===== src/rtl/hazard_stall_controller_if.sv =====
// Decode-side bundle between the pipeline and hazard_stall_controller.
// master drives decode/execute status; slave is the controller producing stall and flush strobes.
interface hazard_stall_controller_if #(
  parameter int CNT_W = 16
);
  logic             id_valid;
  logic [4:0]       id_rs1;
  logic [4:0]       id_rs2;
  logic             id_uses_rs1;
  logic             id_uses_rs2;
  logic [4:0]       id_rd;
  logic             id_reg_write;
  logic             id_branch;
  logic             ex_resolve_valid;
  logic             ex_taken;
  logic             stall_if_out;
  logic             stall_id_out;
  logic             bubble_ex_out;
  logic             flush_if_out;
  logic [31:0]      pending_mask_out;
  logic             state_out;
  logic             error_out;
  logic [CNT_W-1:0] stall_count_out;

  modport master (
    output id_valid, id_rs1, id_rs2, id_uses_rs1, id_uses_rs2, id_rd,
           id_reg_write, id_branch, ex_resolve_valid, ex_taken,
    input  stall_if_out, stall_id_out, bubble_ex_out, flush_if_out,
           pending_mask_out, state_out, error_out, stall_count_out
  );

  modport slave (
    input  id_valid, id_rs1, id_rs2, id_uses_rs1, id_uses_rs2, id_rd,
           id_reg_write, id_branch, ex_resolve_valid, ex_taken,
    output stall_if_out, stall_id_out, bubble_ex_out, flush_if_out,
           pending_mask_out, state_out, error_out, stall_count_out
  );
endinterface


===== src/rtl/hazard_stall_controller.sv =====
// Central hazard scheduler beside decode: RAW scoreboard without forwarding, branch hold
// until execute resolves, and the stall/bubble/flush strobes for fetch and decode.
module hazard_stall_controller #(
  parameter int WB_DEPTH       = 3,
  parameter int BRANCH_TIMEOUT = 8,
  parameter int CNT_W          = 16
) (
  input logic                      clk,
  input logic                      rst,
  hazard_stall_controller_if.slave bus
);
  localparam int TO_W = $clog2(BRANCH_TIMEOUT + 1);
  localparam logic [TO_W-1:0] TO_LAST = TO_W'(BRANCH_TIMEOUT - 1);

  typedef enum logic {
    ST_RUN         = 1'b0,
    ST_BRANCH_WAIT = 1'b1
  } state_e;

  state_e            state_q, state_d;
  logic [TO_W-1:0]   to_cnt_q, to_cnt_d;
  logic              error_q, error_d;
  logic [CNT_W-1:0]  stall_cnt_q, stall_cnt_d;
  logic [WB_DEPTH-1:0] slot_vld_q, slot_vld_d;
  logic [4:0]        slot_rd_q [WB_DEPTH];
  logic [4:0]        slot_rd_d [WB_DEPTH];

  logic [31:0] pending_mask;
  logic        match_rs1, match_rs2;
  logic        hazard, accept, stall_id, in_wait;

  // Slots never hold x0, so the mask doubles as the match table; x0 is still excluded explicitly.
  always_comb begin
    pending_mask = '0;
    for (int i = 0; i < WB_DEPTH; i++) begin
      if (slot_vld_q[i]) pending_mask[slot_rd_q[i]] = 1'b1;
    end
  end

  always_comb begin
    match_rs1 = (bus.id_rs1 != 5'd0) && pending_mask[bus.id_rs1];
    match_rs2 = (bus.id_rs2 != 5'd0) && pending_mask[bus.id_rs2];
    hazard    = bus.id_valid && ((bus.id_uses_rs1 && match_rs1) ||
                                 (bus.id_uses_rs2 && match_rs2));
    in_wait   = (state_q == ST_BRANCH_WAIT);
    accept    = bus.id_valid && !in_wait && !hazard;
    stall_id  = bus.id_valid && !accept;
  end

  // Writers advance one slot per cycle regardless of stalls; the last slot retires into the regfile.
  always_comb begin
    slot_vld_d    = '0;
    slot_vld_d[0] = accept && bus.id_reg_write && (bus.id_rd != 5'd0);
    slot_rd_d[0]  = bus.id_rd;
    for (int i = 1; i < WB_DEPTH; i++) begin
      slot_vld_d[i] = slot_vld_q[i-1];
      slot_rd_d[i]  = slot_rd_q[i-1];
    end
  end

  always_comb begin
    state_d     = state_q;
    to_cnt_d    = to_cnt_q;
    error_d     = error_q;
    stall_cnt_d = stall_cnt_q;
    if (stall_id && (stall_cnt_q != '1)) stall_cnt_d = stall_cnt_q + CNT_W'(1);
    case (state_q)
      ST_RUN: begin
        // A resolve with nothing outstanding is a protocol violation, not a control event.
        if (bus.ex_resolve_valid) error_d = 1'b1;
        if (accept && bus.id_branch) begin
          state_d  = ST_BRANCH_WAIT;
          to_cnt_d = '0;
        end
      end
      ST_BRANCH_WAIT: begin
        if (bus.ex_resolve_valid) begin
          state_d  = ST_RUN;
          to_cnt_d = '0;
        end else if (to_cnt_q == TO_LAST) begin
          state_d  = ST_RUN;
          to_cnt_d = '0;
          error_d  = 1'b1;
        end else begin
          to_cnt_d = to_cnt_q + TO_W'(1);
        end
      end
      default: begin
        state_d  = ST_RUN;
        to_cnt_d = '0;
      end
    endcase
  end

  always_ff @(posedge clk or posedge rst) begin
    if (rst) begin
      state_q     <= ST_RUN;
      to_cnt_q    <= '0;
      error_q     <= 1'b0;
      stall_cnt_q <= '0;
      slot_vld_q  <= '0;
      for (int i = 0; i < WB_DEPTH; i++) slot_rd_q[i] <= 5'd0;
    end else begin
      state_q     <= state_d;
      to_cnt_q    <= to_cnt_d;
      error_q     <= error_d;
      stall_cnt_q <= stall_cnt_d;
      slot_vld_q  <= slot_vld_d;
      for (int i = 0; i < WB_DEPTH; i++) slot_rd_q[i] <= slot_rd_d[i];
    end
  end

  assign bus.stall_id_out     = stall_id;
  assign bus.bubble_ex_out    = !accept;
  assign bus.stall_if_out     = stall_id || in_wait;
  assign bus.flush_if_out     = in_wait && bus.ex_resolve_valid && bus.ex_taken;
  assign bus.pending_mask_out = pending_mask;
  assign bus.state_out        = state_q;
  assign bus.error_out        = error_q;
  assign bus.stall_count_out  = stall_cnt_q;
endmodule


===== src/flat_wrapper.sv =====
// flat-port wrapper written by rule: the top's interface ports become plain ports
module hazard_stall_controller_flat 
#(
  parameter int WB_DEPTH       = 3,
  parameter int BRANCH_TIMEOUT = 8,
  parameter int CNT_W          = 16
)
  (clk, rst, bus_id_valid, bus_id_rs1, bus_id_rs2, bus_id_uses_rs1, bus_id_uses_rs2, bus_id_rd, bus_id_reg_write, bus_id_branch, bus_ex_resolve_valid, bus_ex_taken, bus_stall_if_out, bus_stall_id_out, bus_bubble_ex_out, bus_flush_if_out, bus_pending_mask_out, bus_state_out, bus_error_out, bus_stall_count_out);
  hazard_stall_controller_if #(.CNT_W(CNT_W)) bus_i ();
  input logic clk;
  input logic rst;
  input wire logic [$bits(bus_i.id_valid)-1:0] bus_id_valid;
  input wire logic [$bits(bus_i.id_rs1)-1:0] bus_id_rs1;
  input wire logic [$bits(bus_i.id_rs2)-1:0] bus_id_rs2;
  input wire logic [$bits(bus_i.id_uses_rs1)-1:0] bus_id_uses_rs1;
  input wire logic [$bits(bus_i.id_uses_rs2)-1:0] bus_id_uses_rs2;
  input wire logic [$bits(bus_i.id_rd)-1:0] bus_id_rd;
  input wire logic [$bits(bus_i.id_reg_write)-1:0] bus_id_reg_write;
  input wire logic [$bits(bus_i.id_branch)-1:0] bus_id_branch;
  input wire logic [$bits(bus_i.ex_resolve_valid)-1:0] bus_ex_resolve_valid;
  input wire logic [$bits(bus_i.ex_taken)-1:0] bus_ex_taken;
  output wire logic [$bits(bus_i.stall_if_out)-1:0] bus_stall_if_out;
  output wire logic [$bits(bus_i.stall_id_out)-1:0] bus_stall_id_out;
  output wire logic [$bits(bus_i.bubble_ex_out)-1:0] bus_bubble_ex_out;
  output wire logic [$bits(bus_i.flush_if_out)-1:0] bus_flush_if_out;
  output wire logic [$bits(bus_i.pending_mask_out)-1:0] bus_pending_mask_out;
  output wire logic [$bits(bus_i.state_out)-1:0] bus_state_out;
  output wire logic [$bits(bus_i.error_out)-1:0] bus_error_out;
  output wire logic [$bits(bus_i.stall_count_out)-1:0] bus_stall_count_out;
  assign bus_i.id_valid = bus_id_valid;
  assign bus_i.id_rs1 = bus_id_rs1;
  assign bus_i.id_rs2 = bus_id_rs2;
  assign bus_i.id_uses_rs1 = bus_id_uses_rs1;
  assign bus_i.id_uses_rs2 = bus_id_uses_rs2;
  assign bus_i.id_rd = bus_id_rd;
  assign bus_i.id_reg_write = bus_id_reg_write;
  assign bus_i.id_branch = bus_id_branch;
  assign bus_i.ex_resolve_valid = bus_ex_resolve_valid;
  assign bus_i.ex_taken = bus_ex_taken;
  assign bus_stall_if_out = bus_i.stall_if_out;
  assign bus_stall_id_out = bus_i.stall_id_out;
  assign bus_bubble_ex_out = bus_i.bubble_ex_out;
  assign bus_flush_if_out = bus_i.flush_if_out;
  assign bus_pending_mask_out = bus_i.pending_mask_out;
  assign bus_state_out = bus_i.state_out;
  assign bus_error_out = bus_i.error_out;
  assign bus_stall_count_out = bus_i.stall_count_out;
  hazard_stall_controller #(.WB_DEPTH(WB_DEPTH), .BRANCH_TIMEOUT(BRANCH_TIMEOUT), .CNT_W(CNT_W)) u_core (.clk(clk), .rst(rst), .bus(bus_i));
endmodule

===== config.mk =====
export PLATFORM = ihp-sg13g2
export DESIGN_NAME = hazard_stall_controller_flat
export DESIGN_NICKNAME = d
export VERILOG_FILES = /design/src/rtl/hazard_stall_controller_if.sv /design/src/rtl/hazard_stall_controller.sv /design/src/flat_wrapper.sv
export SDC_FILE = /design/constraint.sdc
export NUM_CORES = 1
export LEC_CHECK = 0
export ABC_CLOCK_PERIOD_IN_PS = 3000
export BUFFER_PORTS_ARGS = -buffer_cell sg13g2_buf_2
export CAP_MARGIN = 20
export CORE_MARGIN = 20
export CORE_UTILIZATION = 55
export CTS_CLUSTER_DIAMETER = 120
export DETAILED_ROUTE_END_ITERATION = 7
export GPL_ROUTABILITY_DRIVEN = 0
export PLACE_DENSITY_LB_ADDON = 0.1
export SLEW_MARGIN = 20
export SYNTH_ARGS = -nofsm -noshare
export SYNTH_HDL_FRONTEND = slang
export SYNTH_SLANG_ARGS = --single-unit

===== constraint.sdc =====
create_clock -name clk -period 3 [get_ports clk]
set_clock_uncertainty 0.05 [all_clocks]
set_input_delay 0.3 -clock clk [delete_from_list [all_inputs] [get_ports clk]]
set_output_delay 0.3 -clock clk [all_outputs]
set_load 0.01 [all_outputs]

### Word-level counts from Yosys, hierarchy flattened

Index checks and enable logic that the tools add are counted.

| storage, ports and cells | value |
|---|---|
| input bits | 24 |
| output and inout bits | 54 |
| logic and storage cells | 78 |
| bits in registers | 40 |

| cells by class | value |
|---|---|
| order comparisons | 8 |
| add/sub/neg operators | 2 |
| bitwise logic cells | 3 |
| equality and inequality tests | 6 |
| mux-type cells | 25 |
| reduce and logical (&&, ||, !) cells | 26 |

Operators with widths:

| kind | count |
|---|---|
| $mux W32 | 3 |
| $or A32 B32 Y32 | 2 |
| $lt A5 B6 Y1 const B | 5 |
| $logic_and A1 B1 Y1 | 17 |
| $add A16 B1 Y16 const B | 1 |
| $ne A16 B16 Y1 const B | 1 |
| $demux W1 S5 | 3 |
| $ge A5 B1 Y1 const B | 3 |
| $reduce_bool A5 Y1 | 3 |
| $mux W4 | 3 |
| $mux W1 | 11 |
| $bmux W1 S5 | 2 |
| $pmux W4 S2 | 1 |
| $ne A2 B2 Y1 const B | 3 |
| $add A4 B1 Y4 const B | 1 |
| $eq A4 B3 Y1 const B | 1 |
| $pmux W1 S2 | 2 |
| $logic_not A1 Y1 | 3 |
| $reduce_and A3 Y1 | 1 |
| $logic_or A1 B1 Y1 | 2 |
| $ne A2 B1 Y1 const B | 1 |
| $not A1 Y1 | 1 |

### Depth between registers and ports, before layout

Gate-level depths: netlist (run 1).

| logic depth | value |
|---|---|
| word-level depth | 20 |
| depth in mapped cells | 14 |
| mapped depth without buffers | 10 |

### Least setup slack after synthesis (run 1)

Ideal clock, no wire load.

| path | value |
|---|---|
| path type | register to output |
| start | register u_core.slot_rd_q[1] (netlist bit) |
| end | output port bus_stall_if_out |
| path buffers | 4 |
| stages on the path, launching flop included | 15 |
| arrival time | 1601 ps |
| setup slack | 1049 ps |
| required time | 2650 ps |
| cell sequence | dfrbpq_1 -> buf_16 -> nand3b_1 -> buf_4 -> or3_1 -> nand3_1 -> o21ai_1 -> a21oi_1 -> nor4_1 -> a221oi_1 -> or3_1 -> buf_8 -> buf_16 -> nand2_2 -> nand2_1 |

| between the ends | value |
|---|---|
| cells in the longest elaborated chain, start to end | 17 |
| elaborated cells between the ends (all ways) | 22 |
| those cells by class | order compare (2); mux (7); bitwise (1); reduce/logical (12) |

Ends and longest elaborated chain:

| element | RTL line | source |
|---|---|---|
| start, declared | hazard_stall_controller.sv:25 | `logic [4:0] slot_rd_q [WB_DEPTH];` |
| $lt A5 B6 Y1 (implied by the code) or $ge A5 B1 Y1 (tied branches) | hazard_stall_controller.sv:36 | `if (slot_vld_q[i]) pending_mask[slot_rd_q[i]] = 1'b1;` |
| $logic_and A1 B1 Y1 (implied by the code) | hazard_stall_controller.sv:36 |  |
| $mux W1 (implied by the code) | hazard_stall_controller.sv:36 |  |
| $demux W1 S5 (*) | hazard_stall_controller.sv:36 |  |
| $or A32 B32 Y32 (no source line) (*) | n/a |  |
| $mux W32 (*) | hazard_stall_controller.sv:36 |  |
| net bus_pending_mask_out[9] | flat_wrapper.sv:26 | `output wire logic [$bits(bus_i.pending_mask_out)-1:0] bus_pending_mask_out;` |
| $bmux W1 S5 (on tied branches) | hazard_stall_controller.sv:41, hazard_stall_controller.sv:42 |  |
| [2 not listed] | n/a |  |
| $logic_and A1 B1 Y1 (on tied branches) | hazard_stall_controller.sv:43, hazard_stall_controller.sv:44 |  |
| $logic_or A1 B1 Y1 (*) | hazard_stall_controller.sv:43 | `hazard = bus.id_valid && ((bus.id_uses_rs1 && match_rs1) \|\|` |
| $logic_and A1 B1 Y1 (*) | hazard_stall_controller.sv:43 |  |
| $logic_not A1 Y1 (*) | hazard_stall_controller.sv:46 | `accept = bus.id_valid && !in_wait && !hazard;` |
| $logic_and A1 B1 Y1 (*) | hazard_stall_controller.sv:46 |  |
| $logic_not A1 Y1 (*) | hazard_stall_controller.sv:47 | `stall_id = bus.id_valid && !accept;` |
| $logic_and A1 B1 Y1 (*) | hazard_stall_controller.sv:47 |  |
| $logic_or A1 B1 Y1 (*) | hazard_stall_controller.sv:115 | `assign bus.stall_if_out = stall_id \|\| in_wait;` |
| end, declared | flat_wrapper.sv:22 | `output wire logic [$bits(bus_i.stall_if_out)-1:0] bus_stall_if_out;` |

Mark *: on every way through the listed nets, which the timed path passes. The rest lies on a longest branch. The select of a mux whose other input is x is not followed.

### Worst setup path after layout (run 1)

| path | value |
|---|---|
| start | register u_core.slot_rd_q, in the netlist u_core.slot_rd_d[1] |
| end | output port bus_stall_if_out |

| between the ends | value |
|---|---|
| cells in the longest elaborated chain, start to end | 19 |
| elaborated cells between the ends (all ways) | 24 |
| those cells by class | order compare (2); mux (8); bitwise (2); reduce/logical (12) |

Ends and longest elaborated chain:

| element | RTL line |
|---|---|
| $lt A5 B6 Y1 (implied by the code) or $ge A5 B1 Y1 (tied branches) | hazard_stall_controller.sv:36 |
| $logic_and A1 B1 Y1 (implied by the code) | hazard_stall_controller.sv:36 |
| $mux W1 (implied by the code) | hazard_stall_controller.sv:36 |
| $demux W1 S5 (*) | hazard_stall_controller.sv:36 |
| $or A32 B32 Y32 (no source line) (*) | n/a |
| $mux W32 (*) | hazard_stall_controller.sv:36 |
| $or A32 B32 Y32 (no source line) | n/a |
| $mux W32 (*) | hazard_stall_controller.sv:36 |
| [3 not listed] | n/a |
| $logic_and A1 B1 Y1 (on tied branches) | hazard_stall_controller.sv:43, hazard_stall_controller.sv:44 |
| $logic_or A1 B1 Y1 (*) | hazard_stall_controller.sv:43 |
| $logic_and A1 B1 Y1 (*) | hazard_stall_controller.sv:43 |
| $logic_not A1 Y1 (*) | hazard_stall_controller.sv:46 |
| $logic_and A1 B1 Y1 (*) | hazard_stall_controller.sv:46 |
| $logic_not A1 Y1 (*) | hazard_stall_controller.sv:47 |
| $logic_and A1 B1 Y1 (*) | hazard_stall_controller.sv:47 |
| $logic_or A1 B1 Y1 (*) | hazard_stall_controller.sv:115 |

Mark *: on every way between the ends. The rest lies on a longest branch, timed or not. The select of a mux whose other input is x is not followed.

==> impl_metrics.ini, run 1 <==
[yosys]
synthTopCellsByArea = dfrbpq_1 29%, nand3_1 6.2%, buf_8 5.6%
synth.yosys.warnings = 1
synth-compound-area-share = 0.08547
synth_mux_area_frac = 0.03312
ys_ff_latch = 40
ys.flop_type = dfrbpq_1
synth.yosys.seq_area_share = 0.2932
synth_area_um2 = 6684
syn_area_per_cell_um2 = 14.37
synthSimpleGateAreaFrac = 0.4376
synth_cell_type_count = 37
synth_xor_area_frac = 0.02823
yosys.area.top_type = dfrbpq_1
synth_comb_area_leader = simple AND/OR/NAND/NOR gates
syn-num-nets = 489
synthCells = 465
synth_top_area_frac = 0.2932

[run_status]
outcome = finished, final reports clean

[placed_design]
post_dp_cell_area_um2 = 6931
dp_hpwl_um = 13190
place_ws_ns = 0.5456
placed_cells = 538
port_buffers = 77

[floorplanning]
die_w_um = 150.2
std_cell_rows = 28
dieArea_um2 = 22570
ioPinCount = 78
tapCellCount = 0
initial_core_util = 0.5745
die_h_um = 150.2
core_um2 = 11630

[finish]
fin_area_um2 = 7062
diodes = 0
fin_cells = 547
drive_gt1_frac = 0.2066
num-nets-final = 573
syn_to_final_growth_pct = 5.646
n_fill_cell = 675

[job]
drv_cap = 0

[global_route]
grt_pass1_wl_um = 24080
grt_pass1_vias = 3713
grt_max_degree = 9
grt_util_all_layers = 0.09468
overflow = 0
antenna_found_initial = 0

[power_and_ir_drop]
power_frac_comb = 0.187
p_total_mw = 1.290
pwr-share-seq = 0.643
power.density_nw_per_um2 = 182.7
sw_frac_of_total = 0.2207
ir_worst_vdd_mv = 5.196
switching_power_mw = 0.2848
leakagePower_nw = 312.7
p_int_mw = 1.005
clockPowerShare = 0.170

[sta]
min_period_over_period = 0.8693
slew_viol_final = 0
fin_crit_ns = 2.608
tightestPinTransition_ns = 0.3516
rsz0062_at_grt = false
slew_headroom = 0.8598
hold_viol = 0
setup-violations-final = 0
drv_fanout = 0
finalSetupTns_ns = 0
fmax_mhz = 383.5
setup_slack_ns = 0.3922

[routing]
num_vias = 3836
ant_nets = 0
post_drt_wl_per_cell_um = 28.77
wl_um = 15740
drtIter0Drc = 309
drc = 0
first_pass_iters = 4
routed_via_density = 7.013

[hold_path]
hp-class = in -> reg
holdPathStages = 1

[critical_path]
critPathLaunchType = register
ff2ff_path_depth = 14
path_cells = buf_1 > nand2b_2 > nor2_1 > a221oi_1 > or2_1 > a21oi_1 > nor4_1 > a221oi_1 > or3_1 > nand2_2 > nand2_1 > buf_2
worstPathMaxFanout = 6
crit_top_cell = a221oi_1
endpoint_kind = output pin
critPathKind = reg -> out
crit_required_ns = 2.65
cp_slowest_cell = a221oi_1
critPathMaxStageDelay_ns = 0.29
crit_arrival_ns = 2.26

[clocking]
clock-sinks = 40
clkTransAtPathRegs_ns = 0.04
post-cts-setup-buffers = 0
cts_root_buf = buf_4
cts_buffers = 9
cts_resized = 0
cts_tree = built
cts_hold_buf = 0
h-tree-depth = 3
clock_path_buffers = 2
clock_latency_ns = 0.22
## state kept, by name (all words and copies together), names as in the netlist
name,cells
u_core.to_cnt_q,4
u_core.bus.stall_count_out,16
u_core.slot_vld_q,3
u_core.slot_rd_d,10
u_core.bus.error_out,1
u_core.bus.state_out,1
u_core.slot_rd_q,5
## synth_stat cells (4+ instances only)
cell type,number
buf_4,5
or3_1,11
and4_1,8
or4_1,4
nor2_1,22
o21ai_1,19
inv_1,22
or2_1,7
nand3b_1,11
nand4_1,27
nor4_1,17
nand3_1,46
and2_1,20
mux2_1,8
nand2_1,28
buf_8,16
nor2_2,6
a21oi_1,8
and3_1,7
a22oi_1,6
dfrbpq_1,40
xnor2_1,13
nand2b_2,6
a221oi_1,11
a21o_1,8
buf_1,8
buf_2,6
nor3_1,30
nor2b_1,9
nor2b_2,6
nand2b_1,16
## path summary, 6_finish.rpt
path | slack [ns] | from | to
hold / removal | 0.12 | bus_id_rd[1] | u_core.slot_rd_d[6]$_DFF_PP0_
max in group asynchronous | 2.10 | rst | u_core.bus.stall_count_out[0]$_DFFE_PP0P_
setup / recovery | 0.39 | u_core.slot_rd_d[1]$_DFF_PP0_ | bus_stall_if_out
hold reg to reg | 0.15 | u_core.slot_rd_d[5]$_DFF_PP0_ | u_core.slot_rd_d[0]$_DFF_PP0_
min in group asynchronous | 0.30 | rst | u_core.bus.stall_count_out[6]$_DFFE_PP0P_
setup reg to reg | 0.49 | u_core.slot_vld_q[0]$_DFF_PP0_ | u_core.bus.stall_count_out[1]$_DFFE_PP0P_
## cells in the final DEF (no fill, tap or decap), drive strengths merged, types with 12 or more instances in the layout
master,count
buf,120
nand2,30
nor4,20
nand2b,22
and2,20
o21ai,19
nor2,28
nand3,46
or3,12
dfrbpq,40
xnor2,13
nor2b,15
nand4,27
inv,22
nor3,33
## power by group through the flow
stage / sequential (mW) / combinational [mW] / clock, mW
final: 0.829 / 0.242 / 0.220
after global routing: 0.834 / 0.262 / 0.248
after CTS: 0.829 / 0.239 / 0.226
after detailed placement: 0.836 / 0.238 / 0
after global placement: 0.835 / 0.235 / 0
after floorplan: 0.833 / 0.188 / 0
## logic make-up (layout without fill, tap and decap cells)
group,count (synthesis),in the layout
muxes,10,10
buffers and inverters,60,142
xor gates and xnor gates,13,13
and+or+nand+nor,290,290
DFF,40,40
AOI/OAI and AO/OA,52,52
## cell type report
cell class,instances,area (um^2),area share
Inverter,22,119.8,0.01696
Timing Repair Buffer,111,945.3,0.1339
Multi-Input combinational cell,365,3906,0.5532
Clock buffer,9,130.6,0.01850
Sequential cell,40,1960,0.2775
## stage by stage
stage | hold WS [ns] | util
2_1_floorplan | 0.1618 | -
3_3_place_gp | 0.1457 | 0.5958
3_5_place_dp | 0.1446 | 0.5958
4_1_cts | 0.1089 | 0.6070
5_1_grt | 0.09400 | 0.6070
6_report | 0.1190 | 0.6070
## critical path: cells and delay by family, from the launching register on
kind,cells,cell delay (ns)
and+or+nand+nor,7,0.99
AOI/OAI and AO/OA,3,0.53
buffers and inverters,2,0.26
DFF,1,0.24
## routing by layer
layer / wire (um) / track usage / vias to the layer above
Metal4: 1304 / 0.003948 / 0
Metal3: 6431 / 0.1372 / 202
Metal2: 8000 / 0.2518 / 1755
Metal1: - / - / 1879
Metal5: 0 / 0 / -
Note: power is estimated with default switching activity, not from simulation.
==> run 2, diff against run 1 <==
HOLD_SLACK_MARGIN = 0.08   (was unset)
MAX_ROUTING_LAYER = Metal4   (was unset)
==> impl_metrics.ini, run 2 (synthesis results as in run 1) <==
[routing]
routed_via_density = 7.031
post_drt_wl_per_cell_um = 28.70
num_vias = 3846
ant_nets = 0
wl_um = 15700
drtIter0Drc = 333
first_pass_iters = 5
drc = 0

[power_and_ir_drop]
leakagePower_nw = 312.7
p_total_mw = 1.291
power_frac_comb = 0.188
power.density_nw_per_um2 = 182.8
sw_frac_of_total = 0.2212
pwr-share-seq = 0.642
ir_worst_vdd_mv = 5.200
switching_power_mw = 0.2855
p_int_mw = 1.005
clockPowerShare = 0.170

[critical_path]
worstPathMaxFanout = 8
endpoint_kind = output pin
r2r_setup_slack_ns = 0.48
r2r-start = u_core.slot_vld_q[0]$_DFF_PP0_
critPathKind = reg -> out
r2r-end = u_core.bus.stall_count_out[1]$_DFFE_PP0P_
critPathLaunchType = register
crit_start = u_core.slot_vld_q[0]$_DFF_PP0_
crit_arrival_ns = 2.27
ff2ff_path_depth = 14
crit_required_ns = 2.65

[global_route]
grt_max_degree = 9
antenna_found_initial = 0
overflow = 0
grt_util_all_layers = 0.1318
grt_pass1_vias = 3721
grt_pass1_wl_um = 24160

[floorplanning]
ioPinCount = 78
core_um2 = 11630
dieArea_um2 = 22570
initial_core_util = 0.5745
die_h_um = 150.2
tapCellCount = 0
die_w_um = 150.2
std_cell_rows = 28

[clocking]
cts_buffers = 9
cts_tree = built
h-tree-depth = 3
clock_path_buffers = 2
clock_latency_ns = 0.22
cts_root_buf = buf_4
post-cts-setup-buffers = 0
clkTransAtPathRegs_ns = 0.04
cts_resized = 0
cts_hold_buf = 0
clock-sinks = 40

[finish]
fin_cells = 547
diodes = 0
num-nets-final = 573
fin_util = 0.6070
syn_to_final_growth_pct = 5.646
fin_area_um2 = 7062
mostFrequentLayoutCells = 77 x buf_2, 46 x nand3_1, 40 x dfrbpq_1
final_common_cell = buf_2
largest_reg_flops = 16
drive_gt1_frac = 0.2066

[run_status]
outcome = finished, final reports clean

[sta]
rsz0062_at_grt = false
fin_crit_ns = 2.622
min_period_over_period = 0.8740
slew_headroom = 0.8547
slew_viol_final = 0
hold_viol = 0
finalSetupTns_ns = 0
setup-violations-final = 0
whs_ns = 0.1191
drv_fanout = 0
tightestPinTransition_ns = 0.3644
setup_slack_ns = 0.3779
fmax_mhz = 381.4

[placed_design]
port_buffers = 77
placed_cells = 538
place_ws_ns = 0.5456
post_dp_cell_area_um2 = 6931
dp_hpwl_um = 13190

[hold_path]
hp-start = bus_id_rd[1]
holdPathStages = 1
hp-class = in -> reg
min_to = u_core.slot_rd_d[6]$_DFF_PP0_

[job]
drv_cap = 0
## run 2: how the worst max path moves through the flow
| stage | endpoint | slack, ns | cells past startpoint |
|---|---|---|---|
| 5_1_grt | bus_stall_if_out | 0.20 | 12 |
| 4_1_cts | bus_stall_if_out | 0.41 | 12 |
| 2_1_floorplan | bus_stall_if_out | 1.05 | 14 |
| 3_3_place_gp | u_core.bus.stall_count_out[1]$_DFFE_PP0P_ | 0.61 | 13 |
| 3_5_place_dp | u_core.bus.stall_count_out[1]$_DFFE_PP0P_ | 0.55 | 14 |
| 6_report | bus_stall_if_out | 0.38 | 13 |
## run 2: power by group through the flow
stage                     clock network [mW]  registers, mW  logic, mW
after detailed placement                   0          0.836      0.238
after floorplan                            0          0.833      0.188
after CTS                              0.226          0.829      0.239
after global placement                     0          0.835      0.235
final                                  0.220          0.829      0.242
after global routing                   0.248          0.834      0.263
## run 2: critical path: stages, from the launching register on
cell and delay, ns:
dfrbpq_1 0.17, buf_1 0.14, nor2b_2 0.12, buf_1 0.14
nand4_1 0.08, nand3_1 0.23, or2_1 0.17, and4_1 0.09
nor4_1 0.24, a221oi_1 0.18, or3_1 0.24, nand2_2 0.08
nand2_1 0.06, buf_2 0.09
## run 2: routing by layer
metal	wire length [um]	GRT usage	up-vias
Metal4	1319	0.003948	0
Metal2	7919	0.2531	1773
Metal3	6458	0.1368	199
Metal1	-	-	1874
Metal5	0	-	-
## run 2: area by class of cell
type                            count  area, um^2
Fill cell                         675        4572
Multi-Input combinational cell    365        3906
Sequential cell                    40        1960
Timing Repair Buffer              111       945.3
Clock buffer                        9       130.6
Inverter                           22       119.8
==> run 3, diff against run 2 <==
GPL_TIMING_DRIVEN = 0   (was unset)
==> impl_metrics.ini, run 3 (synthesis results as in run 1) <==
[clocking]
cts_tree = built
clock_latency_ns = 0.22
clock-sinks = 40
cts_hold_buf = 0
cts_buffers = 9
clock_path_buffers = 2
clkTransAtPathRegs_ns = 0.04
cts_root_buf = buf_4
h-tree-depth = 3

[floorplanning]
die_w_um = 150.2
tapCellCount = 0
dieArea_um2 = 22570
die_h_um = 150.2
initial_core_util = 0.5745
std_cell_rows = 28
core_um2 = 11630
ioPinCount = 78

[routing]
metal4_length_um = 1648
ant_nets = 0
wl_metal2_um = 8003
num_vias = 4119
post_drt_wl_per_cell_um = 28.83
routed_via_density = 7.029
drtIter0Drc = 303
first_pass_iters = 4
wl_um = 16900
drc = 0
wl_metal3_um = 7243

[critical_path]
crit_top_cell = buf_2
crit_family = simple AND/OR/NAND/NOR gates
critPathKind = reg -> out
crit_required_ns = 2.65
crit_buf_inv = 7
worstPathMaxFanout = 8
path_cells = buf_8 > buf_1 > nor2b_2 > nand4_1 > and4_1 > mux4_1 > nor2_1 > o21ai_1 > a221oi_1 > buf_2 > or3_1 > buf_8 > buf_2 > buf_16 > nand2_2 > nand2_1 > buf_2
critPathMaxStageDelay_ns = 0.21
cp_slowest_cell = nor2b_2
crit_arrival_ns = 2.46
critPathLaunchType = register
endpoint_kind = output pin

[global_route]
antenna_found_initial = 0
grt_pass1_wl_um = 25720
grt_max_degree = 9
overflow = 0
use_metal2 = 0.2593
grt_pass1_vias = 3964
grt_use_metal4 = 0.007688
grtUsagemetal3 = 0.1517
grt_util_all_layers = 0.1407
busiest_layer = Metal2

[power_and_ir_drop]
leakagePower_nw = 285.3
p_total_mw = 1.352
ir_worst_vdd_mv = 3.787
power.density_nw_per_um2 = 173.2

[finish]
final_common_cell = buf_2
syn_to_final_growth_pct = 16.78
diodes = 0
num-nets-final = 612
drive_gt1_frac = 0.2594
largest_reg_flops = 16
mostFrequentLayoutCells = 88 x buf_2, 46 x nand3_1, 40 x dfrbpq_1

[sta]
hold_viol = 0
fin_crit_ns = 2.809
tightestPinTransition_ns = 0.3538
finalSetupTns_ns = 0
slew_headroom = 0.8589
setup-violations-final = 0
min_period_over_period = 0.9365
drv_fanout = 0
rsz0062_at_grt = false
fmax_mhz = 356.0
slew_viol_final = 0

[placed_design]
port_buffers = 74
dp_hpwl_um = 13950

[hold_path]
hp-class = in -> reg

[run_status]
outcome = finished, final reports clean

[job]
drv_cap = 0
## run 3: metal layers
metal / share of wire / vias to the layer above
Metal5: 0 / -
Metal4: 0.098 / 0
Metal3: 0.43 / 273
Metal2: 0.47 / 1893
Metal1: - / 1953
## run 3: path summary, 6_finish.rpt
check | slack [ns] | startpoint | cells past startpoint | to
max | 0.19 | u_core.slot_rd_d[8]$_DFF_PP0_ | 17 | bus_stall_if_out
min | 0.12 | bus_id_rd[4] | 1 | u_core.slot_rd_d[9]$_DFF_PP0_
max reg2reg | 0.36 | u_core.slot_rd_d[8]$_DFF_PP0_ | 17 | u_core.bus.stall_count_out[6]$_DFFE_PP0P_
min reg2reg | 0.17 | u_core.slot_rd_d[1]$_DFF_PP0_ | 0 | u_core.slot_rd_q[1]$_DFF_PP0_
max in group asynchronous | 1.98 | rst | 5 | u_core.bus.stall_count_out[9]$_DFFE_PP0P_
min in group asynchronous | 0.36 | rst | 3 | u_core.slot_vld_q[2]$_DFF_PP0_
## run 3: final cells by class
type	instances	area, um^2
fill	625	3828
inverter	22	119.8
buffer	38	698.5
multi-input combinational	365	3921
clock buffer	9	130.6
sequential	40	1960
timing repair buffer	112	976.1
## run 3: worst reg2reg max path, stage delays in order, from the launching register on
cell and delay, ns:
dfrbpq_1 0.20, buf_8 0.08, buf_1 0.18, nor2b_2 0.21
nand4_1 0.20, and4_1 0.16, mux4_1 0.19, nor2_1 0.07
o21ai_1 0.08, a221oi_1 0.14, buf_2 0.12, or3_1 0.10
buf_8 0.08, buf_2 0.13, buf_16 0.10, buf_1 0.15
nand4_1 0.16, xnor2_1 0.12
## run 3: stage by stage
step / instance area [um^2] / setup WS (ns) / hold slack (ns) / cells / util
global route: 7806 / 0.001964 / 0.09237 / 586 / 0.6709
global placement: 7356 / 0.6101 / 0.1637 / 539 / 0.6323
detailed placement: 7573 / 0.1702 / 0.1646 / 569 / 0.6510
finish: 7806 / 0.1906 / 0.1210 / 586 / 0.6709
floorplan: 6684 / 1.049 / 0.1618 / 465 / -
CTS: 7738 / 0.02145 / 0.1061 / 581 / 0.6652
## run 3: timing repair
item,4_1_cts,5_1_grt
pin swaps,3,6
cloned,0,0
endpoints found under the setup margin,3,4
setup buffers,3,5
resized for setup,2,5
## run 3: where the power goes
group / total [mW] / switching, mW / internal [mW]
Clock: 0.222 / 0.112 / 0.110
Sequential: 0.827 / 0.0405 / 0.786
Combinational: 0.303 / 0.151 / 0.152
Total: 1.35 / 0.304 / 1.05
